File: config.mk
export PLATFORM = ihp-sg13g2
export DESIGN_NAME = mem_arbiter
export DESIGN_NICKNAME = d
export VERILOG_FILES = /design/src/rtl/mem_arb_pkg.sv /design/src/rtl/arb_resp_pipe.sv /design/src/rtl/mem_arbiter.sv
export SDC_FILE = /design/constraint.sdc
export NUM_CORES = 1
export LEC_CHECK = 0
export BUFFER_PORTS_ARGS = -buffer_cell sg13g2_buf_2
export CORE_MARGIN = 22
export CORE_UTILIZATION = 31
export CTS_CLUSTER_DIAMETER = 120
export CTS_CLUSTER_SIZE = 6
export DETAILED_ROUTE_END_ITERATION = 8
export GPL_ROUTABILITY_DRIVEN = 0
export GPL_TIMING_DRIVEN = 0
export HOLD_SLACK_MARGIN = 0.05
export PLACE_DENSITY = 0.88
export SLEW_MARGIN = 10
export SYNTH_ARGS = -nofsm -noshare
export SYNTH_HDL_FRONTEND = slang
export SYNTH_HIERARCHICAL = 1
export SYNTH_SLANG_ARGS = --single-unit
File: constraint.sdc
create_clock -name clk -period 1.4 [get_ports clk]
set_input_delay 0 -clock clk [delete_from_list [all_inputs] [get_ports clk]]
set_output_delay 0 -clock clk [all_outputs]
set_load 0.02 [all_outputs]
File: src/rtl/mem_arb_pkg.sv
// Shared types and defaults for the instruction/data memory arbiter.
// Tags identify which port a pending read response belongs to.
package mem_arb_pkg;

  typedef enum logic [1:0] {
    TAG_NONE = 2'd0,
    TAG_I    = 2'd1,
    TAG_D    = 2'd2
  } port_tag_e;

  localparam int MEM_LAT_DEF    = 1;
  localparam int STARVE_MAX_DEF = 2;

endpackage

File: src/rtl/arb_resp_pipe.sv
// MEM_LAT-deep tag shift register; the head tag tells which port owns the
// read data currently presented by the memory.
module arb_resp_pipe
  import mem_arb_pkg::*;
#(
  parameter int MEM_LAT = MEM_LAT_DEF
) (
  input  logic      clk,
  input  logic      rst_n,
  input  port_tag_e push_tag,
  output port_tag_e head_tag
);

  port_tag_e stage_q [MEM_LAT];

  always_ff @(posedge clk or negedge rst_n) begin
    if (!rst_n) begin
      for (int k = 0; k < MEM_LAT; k++) stage_q[k] <= TAG_NONE;
    end else begin
      stage_q[0] <= push_tag;
      for (int k = 1; k < MEM_LAT; k++) stage_q[k] <= stage_q[k-1];
    end
  end

  assign head_tag = stage_q[MEM_LAT-1];

endmodule

File: src/rtl/mem_arbiter.sv
// Arbitrates one single-port synchronous RAM between instruction fetch and
// data load/store, routing each read response back to its issuing port.
module mem_arbiter
  import mem_arb_pkg::*;
#(
  parameter int ADDR_W     = 32,
  parameter int DATA_W     = 32,
  parameter int MEM_LAT    = MEM_LAT_DEF,
  parameter int STARVE_MAX = STARVE_MAX_DEF
) (
  input  logic              clk,
  input  logic              rst_n,
  input  logic              i_req,
  input  logic [ADDR_W-1:0] i_addr,
  output logic              i_gnt,
  output logic              i_rvalid,
  output logic [DATA_W-1:0] i_rdata,
  input  logic              d_req,
  input  logic              d_wr,
  input  logic [ADDR_W-1:0] d_addr,
  input  logic [DATA_W-1:0] d_wdata,
  output logic              d_gnt,
  output logic              d_rvalid,
  output logic [DATA_W-1:0] d_rdata,
  output logic              mem_en,
  output logic              mem_wr,
  output logic [ADDR_W-1:0] mem_addr,
  output logic [DATA_W-1:0] mem_wdata,
  input  logic [DATA_W-1:0] mem_rdata
);

  localparam int CNT_W = (STARVE_MAX < 1) ? 1 : $clog2(STARVE_MAX + 1);
  localparam logic [CNT_W-1:0] STARVE_LIM = CNT_W'(STARVE_MAX);

  logic [CNT_W-1:0] starve_cnt;
  port_tag_e        push_tag;
  port_tag_e        head_tag;

  // Handshake: a requester holds req and payload stable until it sees gnt
  // high at a rising edge; req & gnt at that edge is the transfer. gnt is
  // combinational from req and starve_cnt only, and is forced low in reset.
  always_comb begin
    i_gnt = 1'b0;
    d_gnt = 1'b0;
    if (rst_n) begin
      if (d_req && !(i_req && starve_cnt == STARVE_LIM)) d_gnt = 1'b1;
      else if (i_req)                                    i_gnt = 1'b1;
    end
  end

  // Counts data grants that overtook a waiting fetch.
  always_ff @(posedge clk or negedge rst_n) begin
    if (!rst_n) begin
      starve_cnt <= '0;
    end else if (!i_req || i_gnt) begin
      starve_cnt <= '0;
    end else if (d_gnt && starve_cnt != STARVE_LIM) begin
      starve_cnt <= starve_cnt + 1'b1;
    end
  end

  always_comb begin
    mem_en    = i_gnt | d_gnt;
    mem_wr    = d_gnt & d_wr;
    mem_addr  = '0;
    mem_wdata = '0;
    if (d_gnt) begin
      mem_addr  = d_addr;
      mem_wdata = d_wdata;
    end else if (i_gnt) begin
      mem_addr  = i_addr;
    end
  end

  always_comb begin
    push_tag = TAG_NONE;
    if (i_gnt)               push_tag = TAG_I;
    else if (d_gnt && !d_wr) push_tag = TAG_D;
  end

  arb_resp_pipe #(
    .MEM_LAT (MEM_LAT)
  ) u_resp_pipe (
    .clk      (clk),
    .rst_n    (rst_n),
    .push_tag (push_tag),
    .head_tag (head_tag)
  );

  assign i_rvalid = (head_tag == TAG_I);
  assign d_rvalid = (head_tag == TAG_D);
  assign i_rdata  = mem_rdata;
  assign d_rdata  = mem_rdata;

endmodule
Yosys cells after proc, flatten, opt, wreduce, memory -nomap -nowiden:

Index checks and enable logic that the tools add are counted.

* register bits: 4
* input port bits: 133
* output and inout port bits: 134
* word-level logic and storage cells: 30

* $add $sub $neg: 1
* eq/ne operators: 4
* mux-type cells: 12
* bitwise gates (word level): 2
* reduce and logical (&&, ||, !) cells: 9

Operators with widths (count)
* 2-to-1 mux 32 bit: 3
* 2-to-1 mux 2 bit: 4
* 2-to-1 mux 1 bit: 5
* == test 2 bit (second input constant): 2
* logical AND 1 bit: 4
* zero test 1 bit: 3
* adder 2 x 1 -> 2 bit (second input constant): 1
* == test 2 x 1 -> 1 bit (second input constant): 1
* inequality test 2 bit (second input constant): 1
* nonzero test 2 bit: 1
* bitwise AND 1 bit: 1
* logical OR 1 bit: 1
* OR 1 bit: 1

Logic depth before layout (Yosys ltp):

Gate-level depths: netlist of run 1.

* depth after elaboration: 9
* depth in mapped cells: 6
* gate-level depth less buffers: 3

Modules after synthesis:

The synthesis of run 1 kept the hierarchy.

Modules (own cells, without submodules)
* mem_arbiter: instances 1, cells an instance 197, area an instance 2084.7 µm², seq. area each 98.0 µm²
* arb_resp_pipe: instances 1, cells an instance 2, area an instance 98.0 µm², seq. area each 98.0 µm²

Worst setup path after synthesis of run 1:

Ideal clock, no wire load.

* path type: reg2out
* from: register starve_cnt[0]
* to: output mem_wdata[11]
* arrival: 0.758 ns
* required time: 1.400 ns
* slack: 0.642 ns
* cell stages (with the launch flop): 7
* buffers on the path: 3
* path through: dfrbpq_1 -> nand3b_1 -> buf_2 -> and2_1 -> buf_8 -> buf_8 -> and2_1

* cells in the longest elaborated chain, start to end: 7

Ends and longest elaborated chain
* from (decl): RTL line mem_arbiter.sv:35 `logic [CNT_W-1:0] starve_cnt;`
* from (signal assigned): RTL line mem_arbiter.sv:58 `starve_cnt <= starve_cnt + 1'b1;`
* == test 2 bit: RTL line mem_arbiter.sv:46 `if (d_req && !(i_req && starve_cnt == STARVE_LIM)) d_gnt = 1'b1;`
* logical AND 1 bit: RTL line mem_arbiter.sv:46
* zero test 1 bit: RTL line mem_arbiter.sv:46
* logical AND 1 bit: RTL line mem_arbiter.sv:46
* 2-to-1 mux 1 bit: RTL line mem_arbiter.sv:46
* 2-to-1 mux 1 bit: RTL line mem_arbiter.sv:45 `if (rst_n) begin`
* named net d_gnt: RTL line mem_arbiter.sv:22 `output logic d_gnt,`
* 2-to-1 mux 32 bit: RTL line mem_arbiter.sv:67 `if (d_gnt) begin`
* to (decl): RTL line mem_arbiter.sv:28 `output logic [DATA_W-1:0] mem_wdata,`

The timed path passes the listed nets, and every way through them passes these cells.

Worst setup path in the final report of run 1:

* from: input i_req
* to: output mem_wdata[5]

* cells in the longest elaborated chain, start to end: 6

Ends and longest elaborated chain
* from (decl): RTL line mem_arbiter.sv:13 `input logic i_req,`
* logical AND 1 bit: RTL line mem_arbiter.sv:46
* zero test 1 bit: RTL line mem_arbiter.sv:46
* logical AND 1 bit: RTL line mem_arbiter.sv:46
* 2-to-1 mux 1 bit: RTL line mem_arbiter.sv:46
* 2-to-1 mux 1 bit: RTL line mem_arbiter.sv:45
* 2-to-1 mux 32 bit: RTL line mem_arbiter.sv:67

No other way between the ends.

==> metrics.md, run 1 <==
| Metric | Value |
|---|---|
| Tapcells | `0` |
| Maxcap violations | `0` |
| Buffers on Ports | `234` |
| Clock Tree Root | `buf_4` |
| Global-route wire length before repair | `17,200 um` |
| Die W | `approximately 130 um` |
| Post-synth top flop | `dfrbpq_1` |
| Worst-skew pair later-pin latency | `150 ps` |
| Most common cell in the netlist | `buf_1` |
| Worst-path clk slew | `roughly 30 ps` |
| Slowest-stage cell, CP | `dlygate4sd3_1` |
| Cells along the critical path | `dlygate4sd3_1 > buf_2 > nand3b_1 > buf_2 > and2_1 > buf_8 > buf_8 > buf_1 > and2_1 > buf_2` |
| Place WS | `290 ps` |
| Multi-input logic area | `about 1300 sq um` |
| Flops & latches, synth | `4` |
| Mux share of post-synthesis cell area | `0` |
| H-tree lvl count | `1` |
| Clock Skew | `between 0.5 and 0.6 ps` |
| XOR/XNOR Fraction of Synth Area | `0` |
| Initial antenna violation count | `0` |
| Syn_nets | `between 300 and 400` |
| Metal3 routed WL | `5450 um` |
| Register Area | `196 sq um` |
| Critical Path Most Common Cell | `buf_2` |
| Worst Path Buf+Inv | `7` |
| Setup ws final | `137 ps` |
| Highest metal used | `Metal4` |
| Metal2 WL | `7340 um` |
| Net count, final | `approximately 590` |
| Mean Syn Cell Area | `around 11 sq um` |
| Sequential area share after synthesis | `0.0898` |
| Total Wirelength | `13,000 um` |
| Vias in the first global route | `around 2k` |
| Max-fanout violation count | `0` |
| Vias per Instance | `roughly 4.5` |
| Tcrit/Tclk final | `0.902` |
| Final-layout fill cell count | `around 400` |
| CP max FO | `8` |
| Synth Warn # | `4` |
| Count of cell types in the netlist | `17` |
| ANT nets after route | `0` |
| DRT Pass-1 Iters | `4` |
| Area grow syn2layout | `106%` |
| Compound-Gate Fraction of Synth Area | `0.206` |
| Max Buffers Root-to-Sink | `2` |
| Worst slew pin tran | `213 ps` |
| Die Span Y | `about 130 um` |
| Cell count after synthesis | `roughly 200` |
| DR WL/cell | `between 20 and 30 um` |
| Initial DRC count | `between 90 and 100` |
| Yosys top cell by area | `buf_1` |
| Simple-gate share of the synthesized area | `0.377` |
| I/O pin count | `around 270` |
| Total vias in the final route | `2,021` |
| Largest family of logic cells by synthesized area | `simple AND/OR/NAND/NOR gates` |
| Overall Power | `0.000792 W` |
| Critical Path Sink Type | `primary output` |
| Worst EP required | `around 1400 ps` |
| Core ar. | `approximately 6900 sq um` |
| CP Data Arrival Time | `approximately 1300 ps` |
| Peak VDD IR | `about 2300 uV` |
| Postcts setup bufs | `0` |
| Fmax achieved | `slightly below 800 MHz` |
| Initial core utilization | `0.314` |
| Rel. slew slack | `0.915` |
| PD cells | `~180 nW/um^2` |
| RSZ-0062 raised after global routing | `false` |
| # DRC | `0` |
| DIE AREA | `around 16,000 sq um` |
| Max-slew violation count | `0` |
| Metal4 WL post-DR | `roughly 200 um` |
| Ranking of synthesized cells by area | `buf_1 21%, a21o_1 19%, and3_1 19%, and2_1 15%, dfrbpq_1 9.0%` |
| Synthesized cell area | `about 2200 sq um` |
| Global route overflow | `0` |
| Leakage | `between 150 and 200 nW` |
| Post-synth top cells | `64 x buf_1, 36 x and2_1, 32 x a21o_1, 32 x and3_1, 8 x buf_2` |
| Slowest stage delay, CP | `between 300 and 400 ps` |
| Proportion of layout cells with a drive suffix above 1 | `0.560` |
| Gr usage total | `0.0992` |
| Site Rows | `22` |
| CP Launch Type | `primary input` |
| Top delay family on crit path | `buffers and inverters` |
| Fin crit period | `between 1000 and 1500 ps` |
| Antenna diodes | `0` |
| Final count of negative-setup-slack endpoints | `0` |
| Yosys top cell area share | `0.213` |
| Worst min path class | `in -> reg` |
| CTS tree | `built` |
| Worst Hold Slack | `approximately 130 ps` |
| Worst setup path class | `in -> out` |
| Final TNS setup | `0 ps` |
| Final Hold Vio Count | `0` |
| CTS buffer count | `3` |
| Sink Count | `4` |
| Status | `finished, final reports clean` |
| Pin count of the biggest net entering global routing | `9` |
| Post-DP HPWL | `around 12,000 um` |
worst paths after layout:
kind	startpoint	to	slack [ps]	cells after the start
worst max-delay path	i_req	mem_wdata[5]	140	10
worst min-delay path	d_req	starve_cnt[1]$_DFFE_PN0P_	130	4
worst max register to register	starve_cnt[0]$_DFFE_PN0P_	u_resp_pipe/head_tag[1]$_DFF_PN0_	570	5
worst min register to register	starve_cnt[0]$_DFFE_PN0P_	starve_cnt[0]$_DFFE_PN0P_	380	2
max in group asynchronous	rst_n	u_resp_pipe/head_tag[1]$_DFF_PN0_	980	2
min in group asynchronous	rst_n	starve_cnt[1]$_DFFE_PN0P_	200	2
layer usage:
metal,track usage,vias up
Metal1,-,1101
Metal2,0.259,887
Metal3,0.150,33
Metal4,0.00236,0
Metal5,0,-
cell usage in the layout (no fill, tap or decap), drive strengths merged:
cell and instances:
a21o 32, a21oi 1, a22oi 1, and2 36
and3 32, buf 329, dfrbpq 4, dlygate4sd3 3
inv 2, nand2 1, nand2b 2, nand3 1
nand3b 1, nor2 1, nor2b 4, o21ai 2
through the flow:
step | cell area, sq um | std cells | util
finish | 4490 | 452 | 0.647
global route | 4490 | 452 | 0.647
CTS | 4490 | 452 | 0.647
detailed placement | 4400 | 446 | 0.633
global placement | 4310 | 433 | 0.620
floorplan | 2180 | 199 | -
timing repair:
action                                 CTS  global route
gates resized for setup                  0             0
hold buffers                             3             0
endpoints found under the hold margin    5             0
sequential cells by signal, summed over array words and instances, names as in the netlist:
| name | count |
|---|---|
| starve_cnt | 2 |
| u_resp_pipe/head_tag | 2 |
worst register-to-register path: cells and delay by family, from the launching register on:
kind / cells / stage delay [ps]
buf+inv: 2 / 200
flops: 1 / 220
simple gates: 3 / 300
area by class of cell:
type,instances,area share
clock buffer,3,0.00969
buffer,79,0.156
timing repair buffer,250,0.504
multi-input combinational,114,0.284
inverter,2,0.00242
sequential,4,0.0436
power by group:
part	internal, W	switching [W]
clock network	0.0000777	0.0000304
logic	0.000267	0.000255
registers	0.000160	0.00000221
total	0.000505	0.000287
logic make-up after synthesis:
| kind of cell | Yosys count |
|---|---|
| and+or+nand+nor | 78 |
| DFF | 4 |
| AOI/OAI and AO/OA | 36 |
| buffers and inverters | 81 |
Power figures use the tool's default switching activity.
==> inputs of run 2 (changes only) <==
--- a/config.mk
+++ b/config.mk
@@ -5,16 +5,16 @@
 export SDC_FILE = /design/constraint.sdc
 export NUM_CORES = 1
 export LEC_CHECK = 0
+export ABC_AREA = 1
 export BUFFER_PORTS_ARGS = -buffer_cell sg13g2_buf_2
 export CORE_MARGIN = 22
-export CORE_UTILIZATION = 31
-export CTS_CLUSTER_DIAMETER = 120
+export CORE_UTILIZATION = 34
 export CTS_CLUSTER_SIZE = 6
 export DETAILED_ROUTE_END_ITERATION = 8
 export GPL_ROUTABILITY_DRIVEN = 0
 export GPL_TIMING_DRIVEN = 0
 export HOLD_SLACK_MARGIN = 0.05
-export PLACE_DENSITY = 0.88
+export PLACE_DENSITY = 0.9
 export SLEW_MARGIN = 10
 export SYNTH_ARGS = -nofsm -noshare
 export SYNTH_HDL_FRONTEND = slang
==> run 2 against run 1 <==
Net effect:
- clock power about the same
- non-clock buffer count up 13
- clock-buffer cell count unchanged
- die area up 2.9%
- final cell count up 10%
- register-to-register slack worse by 300 ps
- power up 22%
- routed wire length up 11%
- clock skew about the same
- critical path depth down 1
- sequential share of layout area down 0.31 points
- critical path type unchanged
- critical endpoint is now mem_wdata[2]
- largest power group unchanged
- highest routed layer is now Metal5
==> metrics.md, run 2 <==
| Metric | Value |
|---|---|
| Yosys top cell area share | `0.209 (was 0.213)` |
| Area grow syn2layout | `95.4% (was 106%)` |
| Worst setup path class | `in -> out (unchanged)` |
| Worst min path class | `in -> async (was in -> reg)` |
| Yosys top cell by area | `buf_1 (unchanged)` |
| Net count, final | `634 (was 587)` |
| Initial DRC count | `157 (was 96)` |
| Rel. slew slack | `0.908 (was 0.915)` |
| Total vias in the final route | `2,443 (was 2,021)` |
| Global route overflow | `0 (unchanged)` |
| Cells on worst reg2reg path | `10 (was 5)` |
| Die W | `130 um (was 128 um)` |
| CTS buffer count | `3 (unchanged)` |
| Most common cell after layout, fill and taps aside | `buf_2 (unchanged)` |
| Initial antenna violation count | `0 (unchanged)` |
| Post-synth top flop | `dfrbpq_1 (unchanged)` |
| Most common cell in the netlist | `buf_1 (unchanged)` |
| Final count of negative-setup-slack endpoints | `0 (unchanged)` |
| Total Wirelength | `14,500 um (was 13,000 um)` |
| Antenna diodes | `0 (unchanged)` |
| Max-slew violation count | `0 (unchanged)` |
| Post-DP HPWL | `13,200 um (was 12,000 um)` |
| Mean Syn Cell Area | `10.4 sq um (was 11.0 sq um)` |
| Sink Count | `4 (unchanged)` |
| Leakage | `189 nW (was 190 nW)` |
| Overall Power | `0.000968 W (was 0.000792 W)` |
| Setup ws final | `108 ps (was 137 ps)` |
| Metal2 WL | `7320 um (was 7340 um)` |
| Place WS | `-118 ps (was 290 ps)` |
| Max Buffers Root-to-Sink | `2 (unchanged)` |
| Final Hold Vio Count | `0 (unchanged)` |
| Commonest non-fill, non-tap cells in the layout | `240 x buf_2, 87 x buf_1, 36 x nand3_1 (was 242 x buf_2, 77 x buf_1, 36 x and2_1)` |
| Vias in the first global route | `2,393 (was 2,031)` |
| CP Data Arrival Time | `1290 ps (was 1260 ps)` |
| Site Rows | `22 (unchanged)` |
| Proportion of layout cells with a drive suffix above 1 | `0.581 (was 0.560)` |
| H-tree lvl count | `1 (unchanged)` |
| Clock Tree Root | `buf_4 (unchanged)` |
| ANT nets after route | `0 (unchanged)` |
| Clock Skew | `0.0393 ps (was 0.510 ps)` |
| Fin crit period | `1290 ps (was 1260 ps)` |
| Maxcap violations | `0 (unchanged)` |
| Worst EP required | `1400 ps (about the same)` |
| Global-route wire length before repair | `20,200 um (was 17,200 um)` |
| Worst slew pin tran | `231 ps (was 213 ps)` |
| DR WL/cell | `29.0 um (was 28.7 um)` |
| Synthesized cell area | `2500 sq um (was 2180 sq um)` |
| Die Span Y | `130 um (was 128 um)` |
| Count of cell types in the netlist | `17 (unchanged)` |
| Buffers on Ports | `233 (was 234)` |
| Critical Path Sink Type | `primary output (unchanged)` |
| Register Area | `198 sq um (was 196 sq um)` |
| Peak VDD IR | `3760 uV (was 2310 uV)` |
| FF-to-FF Start | `starve_cnt[0]$_DFFE_PN0P_ (unchanged)` |
| I/O pin count | `267 (unchanged)` |
| Syn_nets | `373 (was 332)` |
| Final-layout fill cell count | `361 (was 398)` |
| Ranking of synthesized cells by area | `buf_1 21%, nand4_1 14%, nor2b_2 14%, nand3_1 13%, nand2_1 9.9% (was buf_1 21%, a21o_1 19%, and3_1 19%, and2_1 15%, dfrbpq_1 9.0%)` |
| Tapcells | `0 (unchanged)` |
| Metal3 routed WL | `6830 um (was 5450 um)` |
| Core ar. | `7110 sq um (was 6950 sq um)` |
| DIE AREA | `16,800 sq um (was 16,400 sq um)` |
| Synth Warn # | `4 (unchanged)` |
| Final core utilization | `0.688 (was 0.647)` |
| CP max FO | `8 (unchanged)` |
| Design Area, Final | `4890 sq um (was 4490 sq um)` |
| Initial core utilization | `0.352 (was 0.314)` |
| Worst-skew pair later-pin latency | `150 ps (about the same)` |
| Flops & latches, synth | `4 (unchanged)` |
| PD cells | `198 nW/um^2 (was 176 nW/um^2)` |
| Gr usage total | `0.112 (was 0.0992)` |
| Vias per Instance | `4.90 (was 4.47)` |
| Metal4 WL post-DR | `292 um (was 195 um)` |
| RSZ-0062 raised after global routing | `false (unchanged)` |
| Sequential area share after synthesis | `0.0784 (was 0.0898)` |
| Postcts setup bufs | `0 (unchanged)` |
| Multi-input logic area | `1420 sq um (was 1270 sq um)` |
| DRT Pass-1 Iters | `4 (unchanged)` |
| CP Launch Type | `primary input (unchanged)` |
| Tcrit/Tclk final | `0.923 (was 0.902)` |
| Pin count of the biggest net entering global routing | `9 (unchanged)` |
| Max-fanout violation count | `0 (unchanged)` |
| Post-DP Area | `4770 sq um (was 4400 sq um)` |
| Crit. Startpoint | `d_req (was i_req)` |
| Final TNS setup | `0 ps (unchanged)` |
| Post-synth top cells | `72 x buf_1, 36 x nand3_1, 34 x nand2_1 (was 64 x buf_1, 36 x and2_1, 32 x a21o_1, 32 x and3_1, 8 x buf_2)` |
| Status | `finished, final reports clean (unchanged)` |
| Cell count after synthesis | `240 (was 199)` |
| Fmax achieved | `774 MHz (was 792 MHz)` |
| # DRC | `0 (unchanged)` |
| CTS tree | `built (unchanged)` |
| Worst-path clk slew | `30 ps (about the same)` |
-- run 2: cell type report --
cell class	count	share of cell area
flip-flops and latches	4	0.0405
clock buffers	3	0.00891
repair buffers	256	0.479
plain buffers	86	0.173
multi-input cells	145	0.291
inverters	5	0.00706
-- run 2: per-stage QoR --
stage          hold WS (ps)  std cells
6_report               61.4        499
2_1_floorplan          53.6        240
4_1_cts                57.8        499
3_5_place_dp            128        494
3_3_place_gp            129        473
5_1_grt                58.8        499
-- run 2: kinds of logic (layout without fill, tap and decap cells) --
| family | Yosys count | count (layout) | share of synthesized area |
|---|---|---|---|
| AOI/OAI and AO/OA | 2 | 2 | 0.00726 |
| xor gates and xnor gates | 1 | 1 | 0.00581 |
| DFF | 4 | 4 | 0.0784 |
| buffers and inverters | 91 | 350 | 0.352 |
| and+or+nand+nor | 142 | 142 | 0.557 |
-- run 2: critical path: stages --
cell and delay, ps:
dlygate4sd3_1 350, buf_2 80, buf_1 160, nand3_1 150, buf_8 110, buf_16 70, buf_1 170, nor2b_2 70
buf_2 120
-- run 2: per-layer routing --
metal | up-vias | share of wire | GRT usage
Metal3 | 68 | 0.47 | 0.188
Metal5 | - | 0.00083 | 0
Metal1 | 1264 | - | -
Metal2 | 1107 | 0.51 | 0.268
Metal4 | 4 | 0.020 | 0
-- run 2: timing repair --
item | 4_1_cts | 5_1_grt
pin swaps | 0 | 2
setup endpoints to repair | 20 | 46
resized for setup | 5 | 7
hold buffers | 2 | 0
endpoints found under the hold margin | 2 | 0
-- run 2: report_power, final --
group	total (W)	switching [W]	internal (W)
logic	0.000665	0.000333	0.000332
registers	0.000193	0.0000109	0.000183
clock network	0.000110	0.0000322	0.0000777
total	0.000968	0.000376	0.000592
-- run 2: final timing paths --
| check | to | slack (ps) |
|---|---|---|
| max | mem_wdata[2] | 110 |
| min | starve_cnt[0]$_DFFE_PN0P_ | 60 |
| max reg2reg | u_resp_pipe/head_tag[1]$_DFF_PN0_ | 270 |
| min reg2reg | starve_cnt[0]$_DFFE_PN0P_ | 320 |
| max in group asynchronous | starve_cnt[1]$_DFFE_PN0P_ | 1320 |
| min in group clk | starve_cnt[1]$_DFFE_PN0P_ | 70 |
==> inputs of run 3 (changes only) <==
--- a/config.mk
+++ b/config.mk
@@ -6,15 +6,16 @@
 export NUM_CORES = 1
 export LEC_CHECK = 0
 export ABC_AREA = 1
-export BUFFER_PORTS_ARGS = -buffer_cell sg13g2_buf_2
 export CORE_MARGIN = 22
-export CORE_UTILIZATION = 34
+export CORE_UTILIZATION = 55
 export CTS_CLUSTER_SIZE = 6
 export DETAILED_ROUTE_END_ITERATION = 8
+export DONT_BUFFER_PORTS = 1
 export GPL_ROUTABILITY_DRIVEN = 0
 export GPL_TIMING_DRIVEN = 0
 export HOLD_SLACK_MARGIN = 0.05
-export PLACE_DENSITY = 0.9
+export PLACE_DENSITY = 0.7
+export RECOVER_POWER = 100
 export SLEW_MARGIN = 10
 export SYNTH_ARGS = -nofsm -noshare
 export SYNTH_HDL_FRONTEND = slang
==> run 3 against run 2 <==
Net effect:
- final cell count is 46% lower
- clock-buffer cell count stayed put
- clock power is 33% lower
- setup slack worse by 4.9 ps
- sequential power hardly changed
- combinational power is 37% lower
- critical path type is now reg -> out
- critical endpoint is now mem_wdata[24]
- largest cell class is now multi-input gates
- largest power group unchanged
==> metrics.md, run 3 (same netlist as run 2, synthesis figures left out) <==
| Metric | Value |
|---|---|
| Core ar. | `4320 sq um (was 7110 sq um)` |
| Site Rows | `17 (was 22)` |
| Status | `finished, final reports clean (unchanged)` |
| Critical Path Sink Type | `primary output (unchanged)` |
| Proportion of layout cells with a drive suffix above 1 | `0.187 (was 0.581)` |
| DR WL/cell | `42.0 um (was 29.0 um)` |
| Post-DP Area | `2640 sq um (was 4770 sq um)` |
| Initial core utilization | `0.579 (was 0.352)` |
| CP Launch Type | `register (was primary input)` |
| Die Span Y | `111 um (was 130 um)` |
| Global route overflow | `0 (unchanged)` |
| Commonest non-fill, non-tap cells in the layout | `90 x buf_1, 36 x nand3_1, 34 x nand2_1 (was 240 x buf_2, 87 x buf_1, 36 x nand3_1)` |
| Worst setup path class | `reg -> out (was in -> out)` |
| Rel. slew slack | `0.900 (was 0.908)` |
| Most common cell after layout, fill and taps aside | `buf_1 (was buf_2)` |
| Buffers on Ports | `0 (was 233)` |
| CP Data Arrival Time | `1300 ps (was 1290 ps)` |
| CP max FO | `8 (unchanged)` |
| Worst-skew pair later-pin latency | `140 ps (was 150 ps)` |
| Net count, final | `402 (was 634)` |
| DIE AREA | `12,400 sq um (was 16,800 sq um)` |
| Peak VDD IR | `3550 uV (was 3760 uV)` |
| Tcrit/Tclk final | `0.927 (was 0.923)` |
| Max-slew violation count | `0 (unchanged)` |
| Clock Tree Root | `buf_2 (was buf_4)` |
| Vias per Instance | `6.03 (was 4.90)` |
| Worst slew pin tran | `250 ps (was 231 ps)` |
| Final Hold Vio Count | `0 (unchanged)` |
| Total vias in the final route | `1,610 (was 2,443)` |
| Worst min path class | `in -> reg (was in -> async)` |
| Tapcells | `0 (unchanged)` |
| H-tree lvl count | `1 (unchanged)` |
| Global-route wire length before repair | `14,900 um (was 20,200 um)` |
| Total Wirelength | `11,200 um (was 14,500 um)` |
| Fmax achieved | `771 MHz (was 774 MHz)` |
| Antenna diodes | `0 (unchanged)` |
| I/O pin count | `267 (unchanged)` |
| Leakage | `120 nW (was 189 nW)` |
| Place WS | `-134 ps (was -118 ps)` |
| Setup ws final | `103 ps (was 108 ps)` |
| ANT nets after route | `0 (unchanged)` |
| Initial antenna violation count | `0 (unchanged)` |
| Worst EP required | `1400 ps (about the same)` |
| Sink Count | `4 (unchanged)` |
| Metal2 WL | `5980 um (was 7320 um)` |
| Metal4 WL post-DR | `215 um (was 292 um)` |
| Clock Skew | `5.03 ps (was 0.0393 ps)` |
| CTS buffer count | `3 (unchanged)` |
| Vias in the first global route | `1,603 (was 2,393)` |
| Post-DP HPWL | `10,400 um (was 13,200 um)` |
| Final TNS setup | `0 ps (unchanged)` |
| RSZ-0062 raised after global routing | `false (unchanged)` |
| Area grow syn2layout | `6.31% (was 95.4%)` |
| Worst Hold Slack | `77.2 ps (was 61.4 ps)` |
| CTS tree | `built (unchanged)` |
| Metal3 routed WL | `5020 um (was 6830 um)` |
| Fin crit period | `1300 ps (was 1290 ps)` |
| Initial DRC count | `146 (was 157)` |
| Pin count of the biggest net entering global routing | `11 (was 9)` |
| Highest metal used | `Metal4 (was Metal5)` |
| Final count of negative-setup-slack endpoints | `0 (unchanged)` |
| PD cells | `259 nW/um^2 (was 198 nW/um^2)` |
| DRT Pass-1 Iters | `4 (unchanged)` |
| Design Area, Final | `2660 sq um (was 4890 sq um)` |
| # DRC | `0 (unchanged)` |
| Postcts setup bufs | `0 (unchanged)` |
| Max-fanout violation count | `0 (unchanged)` |
| Gr usage total | `0.116 (was 0.112)` |
| Die W | `111 um (was 130 um)` |
| Maxcap violations | `0 (unchanged)` |
| Max Buffers Root-to-Sink | `2 (unchanged)` |
| Worst-path clk slew | `30 ps (about the same)` |
==> run 3: power breakdown <==
group          switching (W)  internal [W]  total (W)
clock              0.0000313     0.0000418  0.0000732
sequential         0.0000104      0.000182   0.000193
combinational       0.000271      0.000152   0.000422
total               0.000312      0.000376   0.000688
==> run 3: routing by layer <==
layer   GRT usage  vias to the layer above
Metal3      0.183                       42
Metal4          0                        0
Metal2      0.298                      772
Metal5          0                        -
Metal1          -                      796
==> run 3: stage by stage <==
stage | instances | total power [W] | util
3_3_place_gp | 240 | 0.000602 | 0.579
4_1_cts | 265 | 0.000699 | 0.632
6_report | 267 | 0.000688 | 0.616
2_1_floorplan | 240 | 0.000547 | -
5_1_grt | 267 | 0.000728 | 0.616
3_5_place_dp | 259 | 0.000622 | 0.611
==> run 3: final cells by class <==
| cell class | count | area [sq um] |
|---|---|---|
| buffer | 86 | 769 |
| clock buffer | 3 | 27.2 |
| fill | 247 | 1660 |
| inverter | 5 | 36.3 |
| multi-input combinational | 145 | 1410 |
| sequential | 4 | 198 |
| timing repair buffer | 24 | 221 |
==> run 3: final timing paths <==
check	slack (ps)	startpoint	depth (start not counted)	end
setup / recovery	100	starve_cnt[0]$_DFFE_PN0P_	10	mem_wdata[24]
min in group asynchronous	410	rst_n	1	u_resp_pipe/head_tag[1]$_DFF_PN0_
max in group asynchronous	970	rst_n	1	starve_cnt[1]$_DFFE_PN0P_
hold reg to reg	320	starve_cnt[1]$_DFFE_PN0P_	2	starve_cnt[1]$_DFFE_PN0P_
setup reg to reg	190	starve_cnt[0]$_DFFE_PN0P_	9	u_resp_pipe/head_tag[0]$_DFF_PN0_
hold / removal	80	d_req	3	starve_cnt[0]$_DFFE_PN0P_
==> run 3: timing repair <==
item	CTS	global route
hold endpoints to repair	7	0
setup endpoints to repair	35	26
hold buffers	3	0
pin swaps	1	1
gates resized for setup	5	4
==> run 3: worst max-delay path, cell delays in order (launching register included) <==
cell      delay [ps]
dfrbpq_2         200
inv_4             30
nand3_1           50
buf_8             80
buf_2            110
nand3_1          120
buf_8            110
buf_4             90
buf_2            100
buf_2            140
nor2b_2          130
